**src/rtl/gate_unit_seq.sv**
```systemverilog
// Registered WIDTH-lane bitwise gate with a per-transaction op select and a built-in
// 4-point truth-table sweep that shares the same datapath and output register.
module gate_unit_seq #(
    parameter int WIDTH = 8
) (
    input  logic             clk,
    input  logic             rst,
    input  logic             in_valid,
    output logic             in_ready,
    input  logic [WIDTH-1:0] in_a,
    input  logic [WIDTH-1:0] in_b,
    input  logic [2:0]       in_op,
    output logic             out_valid,
    input  logic             out_ready,
    output logic [WIDTH-1:0] out_y,
    output logic [2:0]       out_op,
    output logic             out_sweep,
    input  logic             sweep_start,
    input  logic [2:0]       sweep_op,
    output logic             sweep_busy,
    output logic             sweep_done,
    output logic [3:0]       sweep_tt,
    output logic [1:0]       dbg_state
);
    // Handshake: a beat moves when valid && ready on the same rising edge; a producer
    // holds valid and its payload steady until that happens.

    typedef enum logic [1:0] {
        IDLE  = 2'd0,
        SWEEP = 2'd1,
        DONE  = 2'd2
    } state_e;

    function automatic logic [WIDTH-1:0] gate_f(input logic [2:0] op,
                                                input logic [WIDTH-1:0] a,
                                                input logic [WIDTH-1:0] b);
        case (op)
            3'd0:    return a & b;
            3'd1:    return a | b;
            3'd2:    return ~(a & b);
            3'd3:    return ~(a | b);
            3'd4:    return a ^ b;
            3'd5:    return ~(a ^ b);
            3'd6:    return ~a;
            default: return a;
        endcase
    endfunction

    state_e           state_q, state_d;
    logic [1:0]       step_q, step_d;
    logic [2:0]       sw_op_q, sw_op_d;
    logic [3:0]       tt_q, tt_d;
    logic             out_valid_q, out_valid_d;
    logic [WIDTH-1:0] out_y_q, out_y_d;
    logic [2:0]       out_op_q, out_op_d;
    logic             out_sweep_q, out_sweep_d;
    logic             done_q, done_d;
    logic             load_ok;
    logic [WIDTH-1:0] sweep_y;

    assign load_ok = !out_valid_q || out_ready;
    // Sweep stimulus: step[1] drives every lane of a, step[0] every lane of b.
    assign sweep_y = gate_f(sw_op_q, {WIDTH{step_q[1]}}, {WIDTH{step_q[0]}});

    always_comb begin
        state_d     = state_q;
        step_d      = step_q;
        sw_op_d     = sw_op_q;
        tt_d        = tt_q;
        out_valid_d = out_valid_q;
        out_y_d     = out_y_q;
        out_op_d    = out_op_q;
        out_sweep_d = out_sweep_q;
        done_d      = 1'b0;
        in_ready    = 1'b0;
        if (out_valid_q && out_ready) begin
            out_valid_d = 1'b0;
        end
        case (state_q)
            IDLE: begin
                if (sweep_start) begin
                    state_d = SWEEP;
                    sw_op_d = sweep_op;
                    step_d  = 2'd0;
                    tt_d    = 4'd0;
                end else begin
                    in_ready = load_ok;
                    if (in_valid && load_ok) begin
                        out_valid_d = 1'b1;
                        out_y_d     = gate_f(in_op, in_a, in_b);
                        out_op_d    = in_op;
                        out_sweep_d = 1'b0;
                    end
                end
            end
            SWEEP: begin
                if (load_ok) begin
                    out_valid_d  = 1'b1;
                    out_y_d      = sweep_y;
                    out_op_d     = sw_op_q;
                    out_sweep_d  = 1'b1;
                    tt_d[step_q] = sweep_y[0];
                    step_d       = step_q + 2'd1;
                    if (step_q == 2'd3) begin
                        state_d = DONE;
                    end
                end
            end
            DONE: begin
                if (out_valid_q && out_ready) begin
                    done_d  = 1'b1;
                    state_d = IDLE;
                end
            end
            default: state_d = IDLE;
        endcase
    end

    always_ff @(posedge clk) begin
        if (rst) begin
            state_q     <= IDLE;
            step_q      <= 2'd0;
            sw_op_q     <= 3'd0;
            tt_q        <= 4'd0;
            out_valid_q <= 1'b0;
            out_y_q     <= '0;
            out_op_q    <= 3'd0;
            out_sweep_q <= 1'b0;
            done_q      <= 1'b0;
        end else begin
            state_q     <= state_d;
            step_q      <= step_d;
            sw_op_q     <= sw_op_d;
            tt_q        <= tt_d;
            out_valid_q <= out_valid_d;
            out_y_q     <= out_y_d;
            out_op_q    <= out_op_d;
            out_sweep_q <= out_sweep_d;
            done_q      <= done_d;
        end
    end

    assign out_valid  = out_valid_q;
    assign out_y      = out_y_q;
    assign out_op     = out_op_q;
    assign out_sweep  = out_sweep_q;
    assign sweep_busy = (state_q != IDLE);
    assign sweep_done = done_q;
    assign sweep_tt   = tt_q;
    assign dbg_state  = state_q;

endmodule

```
**config.mk**
```make
export PLATFORM = ihp-sg13g2
export DESIGN_NAME = gate_unit_seq
export DESIGN_NICKNAME = d
export VERILOG_FILES = /design/src/rtl/gate_unit_seq.sv
export SDC_FILE = /design/constraint.sdc
export NUM_CORES = 1
export LEC_CHECK = 0
export ABC_AREA = 0
export BUFFER_PORTS_ARGS = -buffer_cell sg13g2_buf_2
export CAP_MARGIN = 40
export CORE_MARGIN = 25
export CORE_UTILIZATION = 35
export DETAILED_ROUTE_END_ITERATION = 12
export GPL_TIMING_DRIVEN = 0
export PLACE_DENSITY = 0.52
export SYNTH_ARGS = -nofsm -noshare
export SYNTH_HDL_FRONTEND = slang
export SYNTH_SLANG_ARGS = --single-unit
```
**constraint.sdc**
```tcl
create_clock -name clk -period 1.3 [get_ports clk]
set_input_delay 0 -clock clk [delete_from_list [all_inputs] [get_ports clk]]
set_output_delay 0 -clock clk [all_outputs]
set_load 0.005 [all_outputs]
```
# Word level (Yosys, flattened, before mapping)
# Cells that the tools add are included.
# word_totals
elab_cells,99
regBits,25
output_inout_bits,22
in_bits,27
# classes
add_sub_neg,1
bitwise,15
n_reduce_logical,15
muxes,36
eq_ne,21
magnitude_cmp,2
# op_table
cell,n
one-hot mux 8 bit (7 select lines),2
NOT 8 bit,8
two-way mux 8 bit,3
equality test 3 bit (second input constant),6
AND 8 bit,2
OR 8 bit,2
one-hot mux 8 bit (2 select lines),1
XOR 8 bit,2
equality test 3 x 2 -> 1 bit (second input constant),4
two-way mux 2 bit,6
inequality test 2 bit (second input constant),6
two-way mux 1 bit,11
two-way mux 3 bit,3
two-way mux 4 bit,2
one-hot mux 4 bit (2 select lines),1
AND reduction 4 bit,2
equality test 3 x 1 -> 1 bit (second input constant),2
zero test 3 bit,2
one-hot mux 2 bit (3 select lines),1
one-hot mux 3 bit (2 select lines),1
bitwise mux 4 bit,1
equality test 2 bit (second input constant),2
one-hot mux 1 bit (2 select lines),2
one-hot mux 2 bit (2 select lines),1
14 further kinds,17

# Logic depth before layout (Yosys ltp)
# Gate-level depths: netlist of the first run.
# logic_depth
depth_word,7
ltp_mapped,7
ltp_nobuf,5

# Worst setup path after synthesis of the first run
# No wires, ideal clock.
# synth_timing
kind,register to register
start,register step_q[1]
end,"register out_y_q[0], in the netlist out_y[0]"
stages_incl_launch_ff,7
required_ps,1181
n_path_buf,1
arrival_ps,1025
setup_time_ps,119
period_less_slack_ps,1144
setup_slack_ps,156
path_cell_list,dfrbpq_1 -> buf_16 -> o21ai_1 -> a22oi_1 -> a221oi_1 -> a21oi_2 -> a21o_1
# synth_via
elab_chain_len,5
elab_cells_between_ends,10
cone_classes,mux (3); bitwise (7)
# synth_lines
item,line_no,text
from (decl),50,"logic [1:0] step_q, step_d;"
from (signal assigned),132,step_q <= step_d;
XOR 8 bit (tied with other cells),"42, 43",
"NOT 8 bit, on equally long branches","43, 40, 41",
one-hot mux 8 bit (7 select lines) (*),37,case (op)
two-way mux 8 bit (*),97,if (load_ok) begin
one-hot mux 8 bit (2 select lines) (*),79,case (state_q)
to (signal assigned),136,out_y_q <= out_y_d;
to (decl),54,"logic [WIDTH-1:0] out_y_q, out_y_d;"
# Every way passes the cells marked *; elsewhere a longest branch is shown, timed or not. The select of a mux whose other input is x is not followed.
# A chain may end at the register's enable or synchronous reset.

# Worst setup path in the final report of the first run
# layout_timing
start,register step_q[1]
end,"register out_y_q[4], in the netlist out_y[4]"
# The elaborated chain is that of the path after synthesis.

==> results of run 1 <==
==> area by class of cell <==
| type | count | share of cell area (%) |
|---|---|---|
| Buffer | 14 | 2.37 |
| Clock buffer | 5 | 1.66 |
| Clock inverter | 3 | 0.374 |
| Inverter | 7 | 0.872 |
| Multi-Input combinational cell | 206 | 46.5 |
| Sequential cell | 25 | 28.1 |
| Tie cell | 25 | 4.15 |
| Timing Repair Buffer | 73 | 16.0 |
==> where the power goes <==
| part | internal [W] | total, W | switching [W] |
|---|---|---|---|
| clock network | 0.000149 | 0.000329 | 0.000179 |
| logic | 0.000174 | 0.000370 | 0.000196 |
| registers | 0.00110 | 0.00112 | 0.0000191 |
| total | 0.00142 | 0.00182 | 0.000395 |
==> critical path, delay by kind of cell, from the launching register on <==
kind	cells	cell delay, ns
AOI/OAI and AO/OA	5	0.54
buffers and inverters	3	0.32
DFF	1	0.21
==> stage by stage <==
step	std cells	util, %	power [W]	hold WS (ns)
global route	358	47.0	0.00191	0.0315
CTS	357	47.0	0.00184	0.0213
floorplan	278	-	0.00133	0.0288
finish	358	47.0	0.00182	0.0241
detailed placement	338	44.5	0.00148	0.178
global placement	324	43.5	0.00147	0.176
==> state kept, by name, summed over array words and instances, names as in the netlist, 2 cells and up <==
register	cells
out_y	8
sw_op_q	3
out_op	3
dbg_state	2
sweep_tt	4
step_q	2
==> cells in the final DEF (no fill, tap or decap), types with 3 or more instances in the layout <==
cell type             count
sg13g2_nor3_1            19
sg13g2_nor4_1             9
sg13g2_dlygate4sd3_1      4
sg13g2_inv_1             10
sg13g2_a22oi_1            9
sg13g2_and3_1             8
sg13g2_a21o_1            17
sg13g2_nand2_1           19
sg13g2_nand3_1            4
sg13g2_nand4_1            8
sg13g2_dfrbpq_1          24
sg13g2_nor2b_1           12
sg13g2_nand2b_1          13
sg13g2_buf_1             28
sg13g2_mux2_1             3
sg13g2_o21ai_1           25
sg13g2_buf_4              6
sg13g2_and2_1            19
sg13g2_tiehi             25
sg13g2_or2_1              3
sg13g2_a21oi_1           15
sg13g2_buf_2             52
sg13g2_nor2_1            11
==> final timing paths <==
kind,from,end,slack (ns),cells past startpoint
worst max-delay path,step_q[1]$_SDFFE_PP0P_,out_y[4]$_SDFFE_PP0P_,0.11,8
worst min-delay path,rst,sw_op_q[1]$_SDFFE_PP0P_,0.02,3
worst min register to register,sweep_tt[2]$_SDFFE_PP0P_,sweep_tt[2]$_SDFFE_PP0P_,0.30,2
worst max register to register,step_q[1]$_SDFFE_PP0P_,out_y[4]$_SDFFE_PP0P_,0.11,8
==> cell families after synthesis <==
kind of cell / count (synthesis) / share of synthesized area, %
simple gates: 134 / 36.4
other cells: 1 / 0.210
buf+inv: 22 / 5.42
mux: 3 / 1.58
compound gates: 69 / 20.9
flops: 25 / 35.5
==> timing repair <==
| action | 4_1_cts | 5_1_grt |
|---|---|---|
| setup buffers | 7 | 2 |
| endpoints found under the setup margin | 13 | 13 |
| hold endpoints to repair | 4 | 0 |
| hold buffers | 4 | 0 |
| resized for setup | 3 | 6 |
| pin swaps | 3 | 3 |
==> routing by layer <==
layer	routed length, µm	track usage (%)	part of all wire, %
Metal4	94	0	1.1
Metal5	0	0	0
Metal3	4010	9.14	46
Metal2	4560	12.6	53
==> results.rst, run 1 <==
.. list-table::
   :header-rows: 1

   * - Metric
     - Value
   * - Sinks on Clock Net
     - 25
   * - Final routed DRC violation total
     - 0
   * - FP Rows
     - 25
   * - Post-synthesis register bit count
     - 25
   * - Cell area after synthesis
     - 3450 µm²
   * - Detailed Place HPWL
     - 6.70 mm
   * - Power density over the cells
     - between 400 and 500 nW/µm²
   * - Cell accounting for the most synthesized area
     - sg13g2_dfrbpq_1
   * - First-pass GRT wire length
     - 13.2 mm
   * - # diodes
     - 0
   * - Combined area of the multi-input logic cells
     - 2030 µm²
   * - Worst-margin pin slew
     - 0.405 ns
   * - Area Overhead vs Synth
     - 26.7%
   * - Worst hold-check path type
     - in2reg
   * - Outcome
     - complete, no violations
   * - Pin count of the biggest net entering global routing
     - 9
   * - Sequential cell area
     - approximately 1200 µm²
   * - DRT iter0 DRCs
     - 141
   * - Number of cells produced by synthesis
     - ~250
   * - CTS tree
     - done
   * - Crit path kind
     - reg2reg
   * - Number of antenna violations at the first check in global routing
     - 0
   * - Post-layout instance area
     - 4370 µm²
   * - Vias after detailed routing
     - 1990
   * - Total grt overflow
     - 0
   * - Total I/O pin count
     - between 40 and 50
   * - Crit share post-route
     - 91.4%
   * - Post-synthesis cell type count
     - 31
   * - Final weighted congestion in routability-driven placement
     - 0.475
   * - Pins over their fanout limit
     - 0
   * - Total number of tap cells
     - 0
   * - Fin nets
     - 384
   * - GRT Util Overall
     - around 5.3%
   * - Share of the synthesized area in the top cell type
     - ~36%
   * - Worst IR Drop VDD
     - 4.30 mV
   * - CP required
     - 1.38 ns
   * - Number of port buffers
     - 46
   * - Top post-synthesis cells by count
     - sg13g2_dfrbpq_1, sg13g2_o21ai_1, sg13g2_and2_1, sg13g2_nand2_1, sg13g2_nor3_1
   * - Total detailed-routing wirelength
     - 8.67 mm
   * - Cell breakdown of the critical path
     - buf_8 > o21ai_1 > a22oi_1 > a221oi_1 > buf_2 > a21oi_2 > buf_4 > a21o_1
   * - Kind of end point of the critical path
     - flip-flop
   * - Max capacitance violation total
     - 0
   * - Maximum fanout count along the critical path
     - 8
   * - Worst slack at placement
     - -0.372 ns
   * - Avg Cell Area, Syn
     - approximately 14 µm²
   * - Drt first pass iters
     - 4
   * - Std-Cell Core Area
     - 9300 µm²
   * - Remaining max-slew budget at the tightest pin
     - 83.8%
   * - Critical Path Slowest Stage Cell
     - sg13g2_dfrbpq_2
   * - Synth area leaders
     - sg13g2_dfrbpq_1, sg13g2_o21ai_1, sg13g2_a21o_1
   * - Top_reg_cell synth
     - sg13g2_dfrbpq_1
   * - Initial standard-cell utilization of the core
     - 37.1%
   * - Final setup violation count
     - 0
   * - Fmax
     - 842 MHz
   * - Share of post-route cells with drive strength above 1
     - 19.0%
   * - Clock root cell
     - sg13g2_buf_4
   * - Slowest stage delay, CP
     - 0.21 ns
   * - Mean number of vias per cell
     - roughly 5.6
   * - Die Width
     - 149 µm
   * - Depth of the CTS H-tree
     - 2
   * - Max-slew violation count
     - 0
   * - Placed cell area
     - 4140 µm²
   * - Routed wirelength normalized by instance count
     - 24.2 µm
   * - Setup TNS
     - 0 ns
   * - Worst Path Arrival
     - approximately 1.3 ns
   * - Number of buffers created by CTS
     - 5
   * - RSZ-0062 raised after global routing
     - no
   * - Yosys warning count
     - 1
   * - Hold Fails Final Rpt
     - 0
   * - Clock insertion delay at the later pin of the skew report
     - 0.20 ns
   * - Worst clock skew on the final layout
     - 0.00492 ns
   * - Worst path setup slack after routing
     - 0.112 ns
   * - Remaining antenna violation count after routing
     - 0
   * - Fraction of the yosys area taken by sequential cells
     - between 30% and 40%
   * - Via count of the first global-routing pass
     - 2099
   * - Die height
     - 149 µm
   * - Critical Path Start Type
     - flip-flop
   * - Static Leak
     - around 320 nW
   * - Largest buffer count on any clock path
     - 2
   * - Clock transition at the register clock pins on the worst setup and hold paths after CTS
     - ~0.050 ns
   * - Die outline area
     - 22300 µm²
   * - FILL cells
     - about 610
   * - Final min period
     - 1.19 ns
Power figures use the tool's default switching activity.
==> run 2: changes to the inputs <==
==> constraint.sdc (replaced) <==
create_clock -name clk -period 1.1 [get_ports clk]
set_input_delay 0 -clock clk [delete_from_list [all_inputs] [get_ports clk]]
set_output_delay 0 -clock clk [all_outputs]
set_load 0.005 [all_outputs]
==> run 2 against run 1 <==
Net effect: the run now ends with setup timing unresolved; critical path depth is the same; clock-buffer cell count is the same; hold slack lost 0.014 ns; sequential share of layout area shrank 0.53 points; global-route usage grew 0.27 points; combinational power grew 25%; first-iteration DRC count shrank 12%; non-clock buffer count grew 1; clock skew grew 0.0032 ns; critical path type unchanged; critical endpoint is now out_y[0]$_SDFFE_PP0P_; largest cell class unchanged.
==> results.rst, run 2 (synthesis results as in run 1) <==
.. list-table::
   :header-rows: 1

   * - Metric
     - Value
   * - Std-Cell Core Area
     - 9300 µm²
   * - Max capacitance violation total
     - 0
   * - Reg-to-reg critical path startpoint
     - step_q[1]$_SDFFE_PP0P_
   * - Final setup violation count
     - 11
   * - Critical Path Slowest Stage Cell
     - sg13g2_dfrbpq_2
   * - CTS tree
     - done
   * - FP Rows
     - 25
   * - Static Leak
     - 318 nW
   * - CP required
     - 1.18 ns
   * - DRT iter0 DRCs
     - roughly 120
   * - Max-slew violation count
     - 0
   * - Fin nets
     - 385
   * - Detailed Place HPWL
     - roughly 6.9 mm
   * - Remaining antenna violation count after routing
     - 0
   * - Total detailed-routing wirelength
     - 8.94 mm
   * - Maximum fanout count along the critical path
     - 4
   * - Mean number of vias per cell
     - slightly below 6
   * - Clock transition at the register clock pins on the worst setup and hold paths after CTS
     - 0.06 ns
   * - Total number of tap cells
     - 0
   * - Vias after detailed routing
     - 2073
   * - Largest buffer count on any clock path
     - 2
   * - Setup TNS
     - -0.672 ns
   * - Hold path cells
     - 3
   * - Worst IR Drop VDD
     - 6.39 mV
   * - Number of buffers created by CTS
     - 5
   * - Crit share post-route
     - 107%
   * - Pin count of the biggest net entering global routing
     - 9
   * - Worst path setup slack after routing
     - -0.0728 ns
   * - Worst Path Arrival
     - 1.26 ns
   * - Initial standard-cell utilization of the core
     - 37.1%
   * - # diodes
     - 0
   * - Worst-margin pin slew
     - 0.227 ns
   * - Final routed DRC violation total
     - 0
   * - Worst clock skew on the final layout
     - 0.00811 ns
   * - Worst hold-check path type
     - in2reg
   * - Total I/O pin count
     - 49
   * - Critical Path Start Type
     - flip-flop
   * - Die Width
     - 149 µm
   * - Drt first pass iters
     - 4
   * - Die outline area
     - 22300 µm²
   * - Outcome
     - finished, violations left
   * - Reg-to-reg slack, setup
     - -0.07 ns
   * - Final min period
     - 1.17 ns
   * - Kind of end point of the critical path
     - flip-flop
   * - Via count of the first global-routing pass
     - 2148
   * - Die height
     - around 150 µm
   * - Sinks on Clock Net
     - 25
   * - Capture instance of the worst register-to-register path
     - out_y[0]$_SDFFE_PP0P_
   * - Most used cells in the layout excluding fill and tap cells
     - sg13g2_buf_2, sg13g2_buf_1, sg13g2_o21ai_1, sg13g2_tiehi, sg13g2_dfrbpq_1
   * - Hold Path End
     - sw_op_q[1]$_SDFFE_PP0P_
   * - Crit path kind
     - reg2reg
   * - Final weighted congestion in routability-driven placement
     - about 0.48
   * - RSZ-0062 raised after global routing
     - yes
   * - Number of antenna violations at the first check in global routing
     - 0
   * - Final standard cell utilization of the core
     - between 40% and 50%
   * - Hold Fails Final Rpt
     - 0
   * - Fmax
     - 853 MHz
   * - Power density over the cells
     - 488 nW/µm²
   * - Routed wirelength normalized by instance count
     - between 20 and 25 µm
   * - Depth of the CTS H-tree
     - 2
   * - Pins over their fanout limit
     - 0
   * - Total grt overflow
     - 0
   * - Total instance count after detailed placement
     - 338
   * - Post-layout instance count excluding filler cells
     - between 300 and 400
   * - Length in cells of the worst reg-to-reg path
     - 8
   * - GRT Util Overall
     - 5.62%
   * - Number of flip-flops under the largest register name
     - 8
   * - Hold Path Origin
     - rst
   * - Violations in the final reports
     - setup timing
   * - Clock root cell
     - sg13g2_buf_4
   * - First-pass GRT wire length
     - approximately 14 mm
   * - Cell breakdown of the critical path
     - buf_2 > a21o_1 > a22oi_1 > a221oi_1 > buf_2 > a21oi_2 > buf_8 > a21o_1
   * - Share of post-route cells with drive strength above 1
     - approximately 23%
   * - Clock insertion delay at the later pin of the skew report
     - ~0.20 ns
   * - Slowest stage delay, CP
     - between 0.2 and 0.25 ns
   * - Number of port buffers
     - 46
   * - Area Overhead vs Synth
     - 29.9%
   * - Most common cell after layout, fill and taps aside
     - sg13g2_buf_2
   * - Worst Hold Margin
     - between 0.01 and 0.015 ns
   * - Final Total Pwr
     - around 0.0022 W
   * - Remaining max-slew budget at the tightest pin
     - 91.0%
==> run 2: changes by cell type in the layout (fill, tap and decap cells not counted), moves of 2 or more <==
cell / change
sg13g2_a21oi_1: -2
sg13g2_a21oi_2: +2
sg13g2_buf_1: -2
sg13g2_buf_8: +2
sg13g2_dfrbpq_1: -4
sg13g2_dfrbpq_2: +4
==> run 2: how the worst max path moves through the flow <==
stage	from	end	slack, ns	cells after the start
after global placement	step_q[1]$_SDFFE_PP0P_	out_y[3]$_SDFFE_PP0P_	-0.35	6
final	step_q[1]$_SDFFE_PP0P_	out_y[0]$_SDFFE_PP0P_	-0.07	8
after CTS	step_q[1]$_SDFFE_PP0P_	out_y[0]$_SDFFE_PP0P_	-0.13	9
after global routing	step_q[1]$_SDFFE_PP0P_	out_y[3]$_SDFFE_PP0P_	-0.13	8
after floorplan	step_q[1]$_SDFFE_PP0P_	out_y[0]$_SDFFE_PP0P_	-0.007	6
after detailed placement	step_q[1]$_SDFFE_PP0P_	out_y[3]$_SDFFE_PP0P_	-0.50	7
==> run 2: repair_timing <==
item                                   4_1_cts  5_1_grt
resized for setup                           12       15
gates cloned                                 0        0
hold buffers                                 4        0
setup buffers                               10        0
setup endpoints to repair                   15       15
endpoints found under the hold margin        4        0
pin swaps                                    4        9
==> run 2: final cells by class <==
type | instances | area [µm²]
fill | 589 | 4820
multi-input combinational | 206 | 2060
sequential | 25 | 1230
timing repair buffer | 73 | 729
tie | 25 | 181
buffer | 15 | 151
clock buffer | 5 | 72.6
inverter | 7 | 39.9
clock inverter | 3 | 16.3
==> run 2: worst max-delay path, delay by kind of cell (launching register included) <==
kind | cells | cell delay [ns]
AOI/OAI and AO/OA | 5 | 0.50
buffers and inverters | 3 | 0.33
DFF | 1 | 0.23
==> run 2: per-layer routing <==
layer	up-vias	routed length (µm)	global-route usage [%]
Metal3	48	3820	9.14
Metal5	-	0	0
Metal2	908	4810	13.4
Metal4	0	308	0.418
Metal1	1117	-	-
==> run 2: through the flow <==
stage	cell area, µm²	setup WS, ns
floorplan	3630	-0.00730
global placement	4040	-0.353
detailed placement	4140	-0.504
CTS	4460	-0.126
global route	4480	-0.130
finish	4480	-0.0728
==> run 2: power breakdown <==
group          internal [W]  switching, W
Clock              0.000177      0.000225
Sequential          0.00130     0.0000237
Combinational      0.000223      0.000239
==> run 3: changes to the inputs <==
--- a/config.mk
+++ b/config.mk
@@ -8,6 +8,7 @@
 export ABC_AREA = 0
 export BUFFER_PORTS_ARGS = -buffer_cell sg13g2_buf_2
 export CAP_MARGIN = 40
+export CORE_ASPECT_RATIO = 1.1
 export CORE_MARGIN = 25
 export CORE_UTILIZATION = 35
 export DETAILED_ROUTE_END_ITERATION = 12
==> run 3 against run 2 <==
Net effect: the run still ends with setup timing unresolved; clock power fell by 5.7%; register-to-register slack barely moved; final area fell by 1.1%; first-iteration DRC count grew 8.9%; worst setup slack gained 0.00090 ns; sequential power about the same; critical path type unchanged; largest cell class unchanged; largest power group unchanged.
==> results.rst, run 3 (synthesis results as in run 1) <==
.. list-table::
   :header-rows: 1

   * - Metric
     - Value
   * - Fmax
     - 853 MHz
   * - Worst slack at placement
     - -0.459 ns
   * - Fin nets
     - 384
   * - Drt first pass iters
     - 4
   * - Reg-to-reg critical path startpoint
     - step_q[1]$_SDFFE_PP0P_
   * - Max capacitance violation total
     - 0
   * - Worst path setup slack after routing
     - -0.0719 ns
   * - Detail Route Metal3 WL
     - 3.35 mm
   * - GRT Util Overall
     - 5.32%
   * - Hold Path Origin
     - rst
   * - Outcome
     - finished, violations left
   * - Crit share post-route
     - 107%
   * - Worst hold-check path type
     - in2reg
   * - Clock insertion delay at the later pin of the skew report
     - 0.19 ns
   * - Sinks on Clock Net
     - 25
   * - Clock transition at the register clock pins on the worst setup and hold paths after CTS
     - 0.05 ns
   * - Total grt overflow
     - 0
   * - Final setup violation count
     - 12
   * - Worst setup path startpoint
     - step_q[1]$_SDFFE_PP0P_
   * - Mean number of vias per cell
     - roughly 5.8
   * - Worst Path Arrival
     - 1.24 ns
   * - Total I/O pin count
     - 49
   * - Critical Path Start Type
     - flip-flop
   * - Total instance count after detailed placement
     - 338
   * - CP required
     - between 1 and 1.5 ns
   * - Capture point of the critical path
     - sweep_tt[0]$_SDFFE_PP0P_
   * - Die height
     - 154 µm
   * - Number of buffers created by CTS
     - 5
   * - Reg-to-reg slack, setup
     - -0.07 ns
   * - Std-Cell Core Area
     - 9600 µm²
   * - Final Total Pwr
     - 0.00216 W
   * - Vias after detailed routing
     - between 2000 and 2500
   * - CTS tree
     - done
   * - Static Leak
     - roughly 340 nW
   * - Placed cell area
     - 4140 µm²
   * - Worst IR Drop VDD
     - about 5.5 mV
   * - Pin count of the biggest net entering global routing
     - 9
   * - # diodes
     - 0
   * - Number of antenna violations at the first check in global routing
     - 0
   * - Area Overhead vs Synth
     - 28.6%
   * - Crit path kind
     - reg2reg
   * - Power density over the cells
     - 486 nW/µm²
   * - Initial standard-cell utilization of the core
     - between 30 and 40%
   * - Final weighted congestion in routability-driven placement
     - 0.481
   * - Die Width
     - 145 µm
   * - Final routed DRC violation total
     - 0
   * - Depth of the CTS H-tree
     - 2
   * - Largest buffer count on any clock path
     - 2
   * - Detailed Place HPWL
     - 6.93 mm
   * - Pins over their fanout limit
     - 0
   * - Clock root cell
     - sg13g2_buf_4
   * - Worst clock skew on the final layout
     - roughly 0.0044 ns
   * - Most used cells in the layout excluding fill and tap cells
     - sg13g2_buf_2, sg13g2_buf_1, sg13g2_o21ai_1, sg13g2_tiehi, sg13g2_dfrbpq_1
   * - Maximum fanout count along the critical path
     - 3
   * - Final min period
     - 1.17 ns
   * - First-pass GRT wire length
     - 13.4 mm
   * - Share of post-route cells with drive strength above 1
     - 22.1%
   * - Number of flip-flops under the largest register name
     - 8
   * - Remaining antenna violation count after routing
     - 0
   * - Routed wirelength normalized by instance count
     - 24.3 µm
   * - Via count of the first global-routing pass
     - 2043
   * - Most common cell after layout, fill and taps aside
     - sg13g2_buf_2
   * - Capture instance of the worst register-to-register path
     - sweep_tt[0]$_SDFFE_PP0P_
   * - Hold Fails Final Rpt
     - 0
   * - Post-layout instance area
     - 4430 µm²
   * - WL Metal4
     - 314 µm
   * - Remaining max-slew budget at the tightest pin
     - 88.2%
   * - Total number of tap cells
     - 0
   * - Violations in the final reports
     - setup timing
   * - Worst-margin pin slew
     - 0.295 ns
   * - Max-slew violation count
     - 0
   * - Die outline area
     - 22300 µm²
   * - Length in cells of the worst reg-to-reg path
     - 8
   * - DRT iter0 DRCs
     - 135
   * - Number of port buffers
     - between 40 and 50
   * - FP Rows
     - 27
   * - RSZ-0062 raised after global routing
     - yes
   * - Sum of routed wire segments on Metal2
     - 5.03 mm
   * - Post-layout instance count excluding filler cells
     - 358
   * - Total detailed-routing wirelength
     - approximately 8.7 mm
   * - Worst Hold Margin
     - a little under 0.06 ns
   * - Kind of end point of the critical path
     - flip-flop
==> run 3: changes by cell type in the layout (fill, tap and decap cells not counted), sizes merged <==
| cell | previous run | this run |
|---|---|---|
| buf | 89 | 88 |
==> run 3: cell type report <==
| cell class | instances | area [µm²] |
|---|---|---|
| inverter | 7 | 39.9 |
| multi-input combinational | 206 | 2050 |
| sequential | 25 | 1230 |
| clock inverter | 3 | 16.3 |
| buffer | 15 | 151 |
| tie | 25 | 181 |
| timing repair buffer | 72 | 688 |
| fill | 623 | 5170 |
| clock buffer | 5 | 72.6 |
==> run 3: stage by stage <==
stage | TNS (ns) | utilization [%]
finish | -0.322 | 46.2
global route | -1.43 | 46.2
CTS | -1.28 | 45.9
detailed placement | -5.05 | 43.2
global placement | -3.00 | 42.1
floorplan | -0.0584 | -
==> run 3: how the worst min path moves through the flow <==
| stage | depth (start not counted) | slack [ns] | endpoint |
|---|---|---|---|
| global placement | 3 | 0.17 | sw_op_q[0]$_SDFFE_PP0P_ |
| CTS | 3 | 0.05 | out_op[1]$_SDFFE_PP0P_ |
| detailed placement | 3 | 0.17 | sw_op_q[0]$_SDFFE_PP0P_ |
| finish | 3 | 0.06 | out_op[1]$_SDFFE_PP0P_ |
| floorplan | 1 | 0.03 | in_ready |
| global route | 3 | 0.07 | out_op[1]$_SDFFE_PP0P_ |
==> run 3: timing repair <==
item                       CTS  global route
hold buffers                 4             0
hold endpoints to repair     4             0
gates resized for setup      8            16
setup endpoints to repair   13            15
pin swaps                   11            10
setup buffers                7             3
==> run 3: critical path, stage by stage (launching register included) <==
cell	delay, ns
sg13g2_dfrbpq_2	0.21
sg13g2_buf_2	0.08
sg13g2_a21o_1	0.11
sg13g2_a22oi_1	0.09
sg13g2_a221oi_1	0.09
sg13g2_buf_2	0.11
sg13g2_buf_8	0.08
sg13g2_or4_2	0.23
sg13g2_o21ai_1	0.04
==> run 3: report_power, final <==
group / total, W / internal [W] / switching (W)
clock: 0.000379 / 0.000176 / 0.000202
sequential: 0.00132 / 0.00130 / 0.0000241
combinational: 0.000451 / 0.000213 / 0.000238
total: 0.00216 / 0.00169 / 0.000464
==> run 3: layer usage <==
metal	GRT usage, %	share of wire, %	vias to the layer above
Metal4	0.390	3.6	0
Metal3	7.19	39	35
Metal1	-	-	1111
Metal5	0	0	-
Metal2	14.7	58	913
